===== config.mk =====
export PLATFORM = ihp-sg13g2
export DESIGN_NAME = fp32_mul_normround
export DESIGN_NICKNAME = d
export VERILOG_FILES = /design/src/rtl/fp32_pkg.sv /design/src/rtl/fp32_round_pack.sv /design/src/rtl/fp32_mul_normround.sv
export SDC_FILE = /design/constraint.sdc
export NUM_CORES = 1
export LEC_CHECK = 0
export BUFFER_PORTS_ARGS = -buffer_cell sg13g2_buf_4
export CAP_MARGIN = 10
export CELL_PAD_IN_SITES_DETAIL_PLACEMENT = 1
export CELL_PAD_IN_SITES_GLOBAL_PLACEMENT = 1
export CORE_MARGIN = 17
export CORE_UTILIZATION = 30
export CTS_BUF_LIST = sg13g2_buf_4 sg13g2_buf_8
export DETAILED_ROUTE_END_ITERATION = 7
export HOLD_SLACK_MARGIN = 0.15
export PLACE_DENSITY = 0.55
export REMOVE_ABC_BUFFERS = 1
export SLEW_MARGIN = 20
export SYNTH_ARGS = -nofsm -noshare
export SYNTH_HDL_FRONTEND = slang
export SYNTH_SLANG_ARGS = --single-unit

===== constraint.sdc =====
create_clock -name clk -period 1.7 [get_ports clk]
set_input_delay 0.17 -clock clk [delete_from_list [all_inputs] [get_ports clk]]
set_output_delay 0.17 -clock clk [all_outputs]
set_load 0.02 [all_outputs]

===== src/rtl/fp32_pkg.sv =====
// Shared constants and stage-1 payload type for the binary32 multiply
// normalize/round/pack pipeline.
package fp32_pkg;
   localparam int BIAS    = 127;
   localparam int EXP_MAX = 255;
   localparam logic [31:0] QNAN = 32'h7FC0_0000;
   localparam logic [31:0] PINF = 32'h7F80_0000;

   localparam int FLG_INVALID   = 3;
   localparam int FLG_OVERFLOW  = 2;
   localparam int FLG_UNDERFLOW = 1;
   localparam int FLG_INEXACT   = 0;

   // NAN also covers inf*zero, so stage 2 only sees one special class.
   typedef enum logic [1:0] {
      CLS_NORM = 2'd0,
      CLS_ZERO = 2'd1,
      CLS_INF  = 2'd2,
      CLS_NAN  = 2'd3
   } cls_e;

   typedef struct packed {
      logic               sign;
      logic signed [10:0] exp;
      logic [22:0]        mant;
      logic               g;
      logic               st;
      cls_e               cls;
   } s1_t;
endpackage


===== src/rtl/fp32_round_pack.sv =====
// Combinational stage 2: round-to-nearest-even, range check against the
// binary32 exponent limits (FTZ), special-value select and pack.
module fp32_round_pack
   import fp32_pkg::*;
(
   input  logic        sign,
   input  logic [10:0] exp,
   input  logic [22:0] mant,
   input  logic        g,
   input  logic        st,
   input  logic [1:0]  cls,
   output logic [31:0] result,
   output logic [3:0]  flags
);
   localparam logic signed [10:0] EMAX = 11'(EXP_MAX);
   localparam logic signed [10:0] EMIN = 11'sd0;

   logic               rnd;
   logic [23:0]        msum;
   logic signed [10:0] exp_f;
   logic               inexact;

   assign rnd     = g & (st | mant[0]);
   assign msum    = {1'b0, mant} + {23'b0, rnd};
   // Mantissa carry-out leaves msum[22:0]=0, which is already the right fraction.
   assign exp_f   = $signed(exp + {10'b0, msum[23]});
   assign inexact = g | st;

   always_comb begin
      result = '0;
      flags  = '0;
      case (cls_e'(cls))
         CLS_NAN: begin
            result              = QNAN;
            flags[FLG_INVALID]  = 1'b1;
         end
         CLS_INF:  result = PINF | {sign, 31'b0};
         CLS_ZERO: result = {sign, 31'b0};
         default: begin
            if (exp_f >= EMAX) begin
               result               = PINF | {sign, 31'b0};
               flags[FLG_OVERFLOW]  = 1'b1;
               flags[FLG_INEXACT]   = 1'b1;
            end else if (exp_f <= EMIN) begin
               result               = {sign, 31'b0};
               flags[FLG_UNDERFLOW] = 1'b1;
               flags[FLG_INEXACT]   = 1'b1;
            end else begin
               result              = {sign, exp_f[7:0], msum[22:0]};
               flags[FLG_INEXACT]  = inexact;
            end
         end
      endcase
   end
endmodule


===== src/rtl/fp32_mul_normround.sv =====
// Two-stage normalize / round+pack pipeline behind the fp32 mantissa
// multiplier, valid/ready on both sides with no skid buffer.
module fp32_mul_normround
   import fp32_pkg::*;
(
   input  logic        clk,
   input  logic        rst,
   input  logic        in_valid,
   output logic        in_ready,
   input  logic        in_sign,
   input  logic [9:0]  in_exp,
   input  logic [47:0] in_prod,
   input  logic        in_zero,
   input  logic        in_inf,
   input  logic        in_nan,
   output logic        out_valid,
   input  logic        out_ready,
   output logic [31:0] out_result,
   output logic [3:0]  out_flags
);
   logic [2:1]  vld_pipe;
   s1_t         s1_d, s1_q;
   logic        s2_adv, accept;
   logic [31:0] rp_result;
   logic [3:0]  rp_flags;

   assign s2_adv    = !vld_pipe[2] | out_ready;
   assign in_ready  = !rst & (!vld_pipe[1] | s2_adv);
   assign accept    = in_valid & in_ready;
   assign out_valid = vld_pipe[2];

   // Normalize: product is in [1,4), so at most one right shift.
   always_comb begin
      s1_d      = '0;
      s1_d.sign = in_sign;
      if (in_prod[47]) begin
         s1_d.mant = in_prod[46:24];
         s1_d.g    = in_prod[23];
         s1_d.st   = |in_prod[22:0];
      end else begin
         s1_d.mant = in_prod[45:23];
         s1_d.g    = in_prod[22];
         s1_d.st   = |in_prod[21:0];
      end
      s1_d.exp = $signed({in_exp[9], in_exp} + {10'b0, in_prod[47]});
      if (in_nan || (in_inf && in_zero)) s1_d.cls = CLS_NAN;
      else if (in_inf)                   s1_d.cls = CLS_INF;
      else if (in_zero)                  s1_d.cls = CLS_ZERO;
      else                               s1_d.cls = CLS_NORM;
   end

   fp32_round_pack u_rp (
      .sign   (s1_q.sign),
      .exp    (s1_q.exp),
      .mant   (s1_q.mant),
      .g      (s1_q.g),
      .st     (s1_q.st),
      .cls    (s1_q.cls),
      .result (rp_result),
      .flags  (rp_flags)
   );

   always_ff @(posedge clk) begin
      if (rst) begin
         vld_pipe   <= '0;
         s1_q       <= '0;
         out_result <= '0;
         out_flags  <= '0;
      end else begin
         if (s2_adv) begin
            vld_pipe[2] <= vld_pipe[1];
            if (vld_pipe[1]) begin
               out_result <= rp_result;
               out_flags  <= rp_flags;
            end
         end
         if (in_ready) vld_pipe[1] <= in_valid;
         if (accept)   s1_q        <= s1_d;
      end
   end
endmodule


==> flow_metrics.tcl, run 1 <==
set metrics [dict create \
    fin_worst_skew_ns 0.00361 \
    drc 0 \
    violations "max-fanout violations" \
    initialDrtViolationCount 170 \
    cts_sinks 77 \
    fp-row-count 42 \
    hold_class "in -> reg" \
    io_buffers 103 \
    syn_inst 492 \
    cpMaxStageDelayCell "and4_1" \
    arrival_ns 1.68 \
    power.total_mw 4.32 \
    coreArea_um2 25900 \
    fmax_mhz 636 \
    first_pass_iters 4 \
    cts_buffer_depth 2 \
    dp_cells 691 \
    yosysSeqAreaShare_pct 47.0 \
    start_util_pct 31.0 \
    synth_area_leader_cell "dfrbpq_1" \
    synth_area_leaders "dfrbpq_1 (47%), nor2_1 (6.0%), mux2_1 (5.7%), xor2_1 (5.1%), o21ai_1 (4.4%)" \
    yosys_warnings 1 \
    cts_buffers 17 \
    post-route-period-util_pct 92.4 \
    grt_overflow_total 0 \
    track_usage_pct 6.76 \
    ios 104 \
    design.final.nets 788 \
    dp_hpwl_mm 15.7 \
    grt_antenna_before_repair 0 \
    tap_cells 0 \
    syn_to_final_growth_pct 33.1 \
    vias 3878 \
    fanout_violations 1 \
    num-fill-cells 1853 \
    setup_viol 0 \
    start_kind "flip-flop" \
    synth_cell_types 33 \
    synth_common_cells "dfrbpq_1 (77), nor2_1 (66), nand2_1 (48), o21ai_1 (39), buf_1 (33)" \
    place_congestion 0.607 \
    grt_pass1_wl_mm 29.7 \
    cts_tree "built" \
    seqCellArea_um2 3770 \
    syn_avg_cell_area_um2 16.3 \
    ir_worst_vdd_mv 5.16 \
    cts.clk_slew.worst_paths_ns 0.03 \
    maxSlewViolCount 0 \
    worstMarginPinSlew_ns 0.440 \
    grt_start_max_net_pins 17 \
    cp_max_fo 5 \
    cp_cell_sequence "and4_2, buf_1, and4_1, and4_1, nand4_1, xor2_1, o21ai_1" \
    synth_top_area_share_pct 47.0 \
    endpoint_kind "flip-flop" \
    synth_most_common_cell "dfrbpq_1" \
    grt_pass1_vias 4374 \
    status "finished, violations left" \
    finalWirelength_mm 19.1 \
    antennaDiodeCount 0 \
    synth_area_um2 8030 \
    critical_path_class "reg -> reg" \
    fin_cells 723 \
    clkLatencyLatePin_ns 0.23 \
    hold_violations 0 \
    ant_nets 0 \
    multi_input_area_um2 3760 \
    crit_path_frequent_cell "and4_1" \
    min_period_ns 1.57 \
    dieHeight_um 198 \
    vias_per_cell 5.36 \
    htreeDepth 4 \
    power_leakage_nw 945 \
    post_drt_wl_per_cell_um 26.5 \
    drive_above_1_share_pct 19.1 \
    cp_slowest_stage_delay_ns 0.27 \
    ys_ff_latch 77 \
    maxSlewHeadroom_pct 82.4 \
    p_per_area_nw_per_um2 405 \
    cap_viol_max_count 0 \
    dieArea_um2 39000 \
    crit_required_ns 1.81 \
    synth_flop_cell "dfrbpq_1" \
    root_buffer "buf_8" \
    die_w_um 198 \
]
==> sequential cells by signal, summed over array words and instances (netlist names) <==
name	cells
s1_q	39
out_flags	4
out_result	32
vld_pipe	2
==> what timing repair did <==
| action | in CTS | in global routing |
|---|---|---|
| endpoints found under the setup margin | 19 | 27 |
| hold endpoints to repair | 6 | 0 |
| resized for setup | 0 | 6 |
| setup buffers | 2 | 6 |
| pin swaps | 1 | 6 |
| hold buffers | 4 | 0 |
==> metrics by stage <==
step           cell area, um^2  hold WS [ns]  TNS [ns]  utilization (%)  setup slack, ns
6_report                 10700         0.169         0             41.2            0.129
5_1_grt                  10700         0.155  -0.00127             41.2         -0.00127
4_1_cts                  10600         0.154         0             40.9          0.00645
3_5_place_dp             10100         0.283     -1.02             39.0          -0.0747
3_3_place_gp             10100         0.279         0             39.0           0.0509
2_1_floorplan             8150         0.223     -4.87                -           -0.221
==> cell usage in the layout (no fill, tap or decap), drive strengths merged <==
cell         synthesis  routed
a21o                 1       1
a21oi                8       8
a221oi               9       9
a22oi                2       2
and2                 4       4
and3                 4       4
and4                 7       7
buf                 42     190
dfrbpq              77      77
dlygate4sd3          0       4
inv                 13      16
mux2                25      25
nand2               48      48
nand2b               8       8
nand3               21      21
nand3b              12      12
nand4               15      15
nor2                66      66
nor2b                1       1
nor3                34      34
nor4                10      10
o21ai               39      39
or2                  2       2
or3                  2       2
or4                  1       1
tiehi                1      77
xnor2               12      12
xor2                28      28
==> critical path: cells and delay by family, from the launching register on <==
| kind | cells | cell delay (ns) |
|---|---|---|
| AOI/OAI and AO/OA | 1 | 0.08 |
| xor gates and xnor gates | 1 | 0.13 |
| buffers and inverters | 1 | 0.11 |
| and+or+nand+nor | 4 | 0.90 |
| DFF | 1 | 0.23 |
==> where the power goes <==
| part | total, mW | switching [mW] | internal, mW |
|---|---|---|---|
| combinational | 0.476 | 0.238 | 0.238 |
| sequential | 2.62 | 0.0519 | 2.57 |
| clock | 1.23 | 0.494 | 0.732 |
==> final cells by class <==
class | count | area share [%]
timing repair buffer | 177 | 19.7
clock inverter | 3 | 0.153
inverter | 13 | 0.662
multi-input combinational | 359 | 35.2
tie | 77 | 5.23
sequential | 77 | 35.3
clock buffer | 17 | 3.75
==> path summary, 6_finish.rpt <==
path                            slack, ns                   startpoint                     endpoint  cells past startpoint
worst min register to register       0.29  out_result[13]$_SDFFE_PP0P_  out_result[13]$_SDFFE_PP0P_                      2
worst max-delay path                 0.13         s1_q[4]$_SDFFE_PP0P_  out_result[13]$_SDFFE_PP0P_                      7
worst max register to register       0.13         s1_q[4]$_SDFFE_PP0P_  out_result[13]$_SDFFE_PP0P_                      7
worst min-delay path                 0.17                    in_exp[7]        s1_q[34]$_SDFFE_PP0P_                      3
==> cells by family after synthesis <==
group                     Yosys count  synth area share [%]
AOI/OAI and AO/OA                  59                  7.51
xor gates and xnor gates           40                  7.23
buffers and inverters              55                  6.15
DFF                                77                  47.0
muxes                              25                  5.65
other                               1                0.0904
and+or+nand+nor                   235                  26.4
==> per-layer routing <==
layer / part of all wire (%) / routed length [um] / global-route usage (%) / vias to the layer above
Metal2: 52 / 9980 / 15.8 / 1730
Metal4: 0.037 / 7 / 0 / 0
Metal3: 48 / 9130 / 11.7 / 6
Metal5: 0 / 0 / 0 / -
Metal1: - / - / - / 2142
Note: power is estimated with default switching activity, not from simulation.
==> run 2: changes to the inputs <==
--- a/config.mk
+++ b/config.mk
@@ -15,7 +15,6 @@
 export DETAILED_ROUTE_END_ITERATION = 7
 export HOLD_SLACK_MARGIN = 0.15
 export PLACE_DENSITY = 0.55
-export REMOVE_ABC_BUFFERS = 1
 export SLEW_MARGIN = 20
 export SYNTH_ARGS = -nofsm -noshare
 export SYNTH_HDL_FRONTEND = slang
==> run 2 against run 1 <==
Compared with the run above: the flow still finishes with violations (max-fanout violations); clock skew rose by 0.0023 ns; setup slack got worse by 0.018 ns; utilization rose by 0.056 points; power fell by 0.19%; routed wire length fell by 1.9%; register-to-register slack got worse by 0.02 ns; via count rose by 1.2%; worst hold slack improved by 0.0021 ns; combinational power rose by 0.8%; sequential share of layout area barely moved; largest cell class unchanged.
==> flow_metrics.tcl, run 2 (synthesis results as in run 1) <==
set metrics [dict create \
    final_cell_mix "buf_4 (104), tiehi (77), dfrbpq_1 (76)" \
    hold_class "in -> reg" \
    maxSlewViolCount 0 \
    largest_register_ffs 39 \
    final_common_cell "buf_4" \
    grt_overflow_total 0 \
    io_buffers 103 \
    dieHeight_um 198 \
    drive_above_1_share_pct 19.2 \
    fanout_violations 1 \
    design.final.nets 789 \
    cts.clk_slew.worst_paths_ns 0.03 \
    fin_setup_tns_ns 0 \
    status "finished, violations left" \
    post_drt_wl_per_cell_um 25.9 \
    crit_start "s1_q[12]$_SDFFE_PP0P_" \
    crit_required_ns 1.79 \
    route.metal4.wl_um 39 \
    grt_antenna_before_repair 0 \
    cp_max_fo 3 \
    fin_cells 724 \
    power_leakage_nw 948 \
    grt_pass1_vias 4567 \
    cts_tree "built" \
    cp_slowest_stage_delay_ns 0.24 \
    largest-register "s1_q" \
    grt_start_max_net_pins 17 \
    syn_to_final_growth_pct 33.3 \
    highest_layer "Metal4" \
    ant_nets 0 \
    min_period_ns 1.59 \
    vias_per_cell 5.42 \
    start_kind "flip-flop" \
    crit_end "out_result[29]$_SDFFE_PP0P_" \
    worstReg2RegStart "s1_q[12]$_SDFFE_PP0P_" \
    r2r_setup_slack_ns 0.11 \
    post-route-period-util_pct 93.5 \
    antennaDiodeCount 0 \
    first_pass_iters 4 \
    rr_endpoint "out_result[29]$_SDFFE_PP0P_" \
    cts_buffer_depth 2 \
    track_usage_pct 6.65 \
    power.total_mw 4.31 \
    die_w_um 198 \
    cap_viol_max_count 0 \
    fmax_mhz 629 \
    cp_cell_sequence "nand4_1, buf_2, buf_1, or4_1, nor3_2, buf_1, xnor2_1, nand4_1, a221oi_1" \
    top_regs "s1_q (39), out_result (32), out_flags (4)" \
    worstMarginPinSlew_ns 0.383 \
    place_congestion 0.588 \
    crit_buf_inv 3 \
    clkLatencyLatePin_ns 0.23 \
    coreArea_um2 25900 \
    cpMaxStageDelayCell "or4_1" \
    arrival_ns 1.68 \
    tap_cells 0 \
    finalWirelength_mm 18.8 \
    setup_viol 0 \
    critical-path-top-delay-family "simple AND/OR/NAND/NOR gates" \
    metal2Wirelength_mm 8.74 \
    cts_buffers 17 \
    start_util_pct 31.0 \
    critical_path_class "reg -> reg" \
    ios 104 \
    p_per_area_nw_per_um2 403 \
    vias 3924 \
    wl_metal3_mm 9.97 \
    cts_sinks 77 \
    initialDrtViolationCount 79 \
    crit_cells 9 \
    hold_violations 0 \
    dp_hpwl_mm 15.7 \
    dp_cells 693 \
    maxSlewHeadroom_pct 84.7 \
    endpoint_kind "flip-flop" \
    drc 0 \
    fin_worst_skew_ns 0.00587 \
    reg2reg_depth 9 \
    violations "max-fanout violations" \
    num-fill-cells 1838 \
    root_buffer "buf_8" \
    htreeDepth 4 \
    grt_pass1_wl_mm 29.8 \
    dieArea_um2 39000 \
    ir_worst_vdd_mv 11.5 \
    fp-row-count 42 \
    post-route-util_pct 41.3 \
]
-- run 2: cell types whose count changed in the layout (fill, tap and decap cells not counted) --
cell           before  now
buf_4             107  104
and3_1              4    3
dlygate4sd3_1       4    5
buf_2               5    7
buf_8              17   18
and3_2              0    1
-- run 2: timing repair --
item / 4_1_cts / 5_1_grt
endpoints found under the setup margin: 0 / 30
hold endpoints to repair: 4 / 1
setup buffers: 0 / 6
hold buffers: 4 / 1
resized for setup: 0 / 4
-- run 2: cell type report --
class / instances / area [um^2] / area share (%)
Clock inverter: 3 / 16.3 / 0.153
Sequential cell: 77 / 3770 / 35.3
Clock buffer: 17 / 401 / 3.75
Tie cell: 77 / 559 / 5.22
Timing Repair Buffer: 178 / 2120 / 19.8
Multi-Input combinational cell: 359 / 3760 / 35.1
Inverter: 13 / 70.8 / 0.661
-- run 2: worst min-delay path by stage --
| stage | from | endpoint | slack (ns) | cells after the start |
|---|---|---|---|---|
| floorplan | in_valid | vld_pipe[1]$_SDFFE_PP0P_ | 0.26 | 2 |
| global placement | out_result[13]$_SDFFE_PP0P_ | out_result[13]$_SDFFE_PP0P_ | 0.28 | 2 |
| detailed placement | out_result[4]$_SDFFE_PP0P_ | out_result[4]$_SDFFE_PP0P_ | 0.28 | 2 |
| CTS | in_exp[3] | s1_q[30]$_SDFFE_PP0P_ | 0.16 | 3 |
| global route | rst | out_result[22]$_SDFFE_PP0P_ | 0.15 | 3 |
| finish | in_exp[3] | s1_q[30]$_SDFFE_PP0P_ | 0.17 | 3 |
-- run 2: power breakdown --
part           internal [mW]  switching (mW)
sequential              2.57          0.0514
combinational          0.241           0.239
clock                  0.732           0.482
-- run 2: tightest hold or removal path, stage by stage --
cell and delay [ns]:
buf_4 0.06, xnor2_1 0.08, o21ai_1 0.05
-- run 2: metal layers --
metal,vias up,global-route usage [%]
Metal5,-,0
Metal1,2142,-
Metal3,15,12.7
Metal2,1767,13.9
Metal4,0,0
-- run 2: stage by stage --
stage	hold slack, ns	worst slack (ns)	instance area [um^2]
final	0.171	0.111	10700
after detailed placement	0.283	0.0437	10100
after floorplan	0.265	0.126	8580
after global routing	0.152	-0.00834	10700
after global placement	0.277	0.119	10100
after CTS	0.163	0.0334	10600
==> run 3: changes to the inputs <==
--- a/config.mk
+++ b/config.mk
@@ -10,11 +10,11 @@
 export CELL_PAD_IN_SITES_DETAIL_PLACEMENT = 1
 export CELL_PAD_IN_SITES_GLOBAL_PLACEMENT = 1
 export CORE_MARGIN = 17
-export CORE_UTILIZATION = 30
+export CORE_UTILIZATION = 35
 export CTS_BUF_LIST = sg13g2_buf_4 sg13g2_buf_8
 export DETAILED_ROUTE_END_ITERATION = 7
 export HOLD_SLACK_MARGIN = 0.15
-export PLACE_DENSITY = 0.55
+export PLACE_DENSITY = 0.64
 export SLEW_MARGIN = 20
 export SYNTH_ARGS = -nofsm -noshare
 export SYNTH_HDL_FRONTEND = slang
==> run 3 against run 2 <==
Compared with the run above: the flow still finishes with violations (max-fanout violations); utilization grew 7.1 points; cell count grew 1.5%; sequential power is essentially flat; die area shrank 12%; clock power is essentially flat; critical path type unchanged; highest routed layer unchanged.
==> flow_metrics.tcl, run 3 (synthesis results as in run 1) <==
set metrics [dict create \
    drive_above_1_share_pct 18.6 \
    critical_path_class "reg -> reg" \
    internal-power_mw 3.54 \
    dpl_cell_area_um2 10200 \
    clkLatencyLatePin_ns 0.23 \
    post-route-period-util_pct 94.1 \
    grt_antenna_before_repair 0 \
    ant_nets 0 \
    start_kind "flip-flop" \
    top_regs "s1_q (39), out_result (32), out_flags (4)" \
    hold_violations 0 \
    fp-row-count 39 \
    die_w_um 185 \
    status "finished, violations left" \
    power_frac_comb_pct 11.6 \
    maxSlewViolCount 0 \
    fanout_violations 1 \
    first_pass_iters 4 \
    fin_area_um2 10800 \
    coreArea_um2 22200 \
    arrival_ns 1.69 \
    hold_class "in -> reg" \
    ios 104 \
    vias 3973 \
    rsz0062_at_grt "true" \
    largest-register "s1_q" \
    pwr-share-seq_pct 60.5 \
    track_usage_pct 7.39 \
    cts_sinks 77 \
    final_common_cell "buf_4" \
    largest_register_ffs 39 \
    cts_tree "built" \
    initialDrtViolationCount 126 \
    fin_worst_hold_slack_ns 0.166 \
    fin_worst_skew_ns 0.00523 \
    violations "max-fanout violations" \
    dp_hpwl_mm 15.6 \
    grt_pass1_vias 4396 \
    cts.clk_slew.worst_paths_ns 0.03 \
    ir_worst_vdd_mv 4.58 \
    cts_buffers 17 \
    root_buffer "buf_8" \
    finalWirelength_mm 18.5 \
    dieArea_um2 34400 \
    cap_viol_max_count 0 \
    cts_buffer_depth 2 \
    endpoint_kind "flip-flop" \
    tap_cells 0 \
    grt_pass1_wl_mm 28.8 \
    power.switching_uw 765 \
    maxSlewHeadroom_pct 86.6 \
    power_leakage_nw 711 \
    p_per_area_nw_per_um2 400 \
    htreeDepth 4 \
    setup_viol 0 \
    clockPowerShare_pct 27.9 \
    dp_cells 703 \
    swShare_pct 17.8 \
    antennaDiodeCount 0 \
    syn_to_final_growth_pct 34.1 \
    grt_overflow_total 0 \
    fin_cells 735 \
    final_cell_mix "buf_4 (105), dfrbpq_1 (77), tiehi (77)" \
    fmax_mhz 625 \
    crit_required_ns 1.79 \
    post_drt_wl_per_cell_um 25.1 \
    io_buffers 103 \
    design.final.nets 800 \
    cp_max_fo 8 \
    place_congestion 0.609 \
    start_util_pct 36.1 \
    drc 0 \
    grt_start_max_net_pins 17 \
    dieHeight_um 185 \
    vias_per_cell 5.41 \
    worstMarginPinSlew_ns 0.336 \
    min_period_ns 1.60 \
]
==> run 3: changes by cell type in the layout (fill, tap and decap cells not counted), sizes merged <==
cell	previous run	this run
buf	190	203
dlygate4sd3	5	3
==> run 3: what timing repair did <==
| item | CTS | global route |
|---|---|---|
| setup endpoints to repair | 2 | 30 |
| setup buffers | 0 | 9 |
| pin swaps | 1 | 9 |
| hold buffers | 3 | 0 |
| endpoints found under the hold margin | 3 | 0 |
| gates resized for setup | 0 | 5 |
==> run 3: power by group through the flow <==
stage | combinational (mW) | sequential, mW | clock, mW
final | 0.499 | 2.61 | 1.20
after global routing | 0.556 | 2.61 | 1.31
after CTS | 0.501 | 2.61 | 1.24
after detailed placement | 0.496 | 2.63 | 0
after global placement | 0.487 | 2.62 | 0
after floorplan | 0.260 | 2.64 | 0
==> run 3: final cells by class <==
| class | count | area (um^2) |
|---|---|---|
| clock buffers | 17 | 401 |
| clock inverters | 3 | 16.3 |
| fillers | 1561 | 11500 |
| inverters | 13 | 70.8 |
| multi-input cells | 359 | 3750 |
| flip-flops and latches | 77 | 3770 |
| tie cells | 77 | 559 |
| repair buffers | 189 | 2190 |
==> run 3: worst paths after layout <==
kind / startpoint / endpoint / slack [ns] / cells after the start
setup reg to reg: s1_q[18]$_SDFFE_PP0P_ / out_result[18]$_SDFFE_PP0P_ / 0.10 / 9
hold / removal: in_exp[3] / s1_q[30]$_SDFFE_PP0P_ / 0.17 / 3
setup / recovery: s1_q[18]$_SDFFE_PP0P_ / out_result[18]$_SDFFE_PP0P_ / 0.10 / 9
hold reg to reg: out_result[2]$_SDFFE_PP0P_ / out_result[2]$_SDFFE_PP0P_ / 0.29 / 2
==> run 3: critical path, cell delays in order, from the launching register on <==
cell      delay (ns)
dfrbpq_1        0.21
nand4_1         0.11
buf_2           0.11
or4_1           0.23
nor3_2          0.13
a221oi_1        0.08
nand3b_1        0.26
buf_8           0.15
buf_1           0.07
o21ai_1         0.10
==> run 3: per-stage QoR <==
step | worst slack (ns) | TNS [ns] | power (mW) | utilization (%)
2_1_floorplan | 0.126 | 0 | 2.90 | -
3_3_place_gp | 0.0827 | 0 | 3.11 | 46.0
6_report | 0.100 | 0 | 4.31 | 48.4
4_1_cts | 0.00761 | 0 | 4.34 | 48.1
5_1_grt | -0.0128 | -0.0155 | 4.47 | 48.4
3_5_place_dp | -0.00105 | -0.00105 | 3.12 | 46.0
==> run 3: routing by layer <==
| metal | vias up | wire length [um] | global-route usage (%) |
|---|---|---|---|
| Metal3 | 18 | 9080 | 12.9 |
| Metal4 | 0 | 63 | 0 |
| Metal5 | - | 0 | 0 |
| Metal1 | 2165 | - | - |
| Metal2 | 1790 | 9330 | 17.0 |
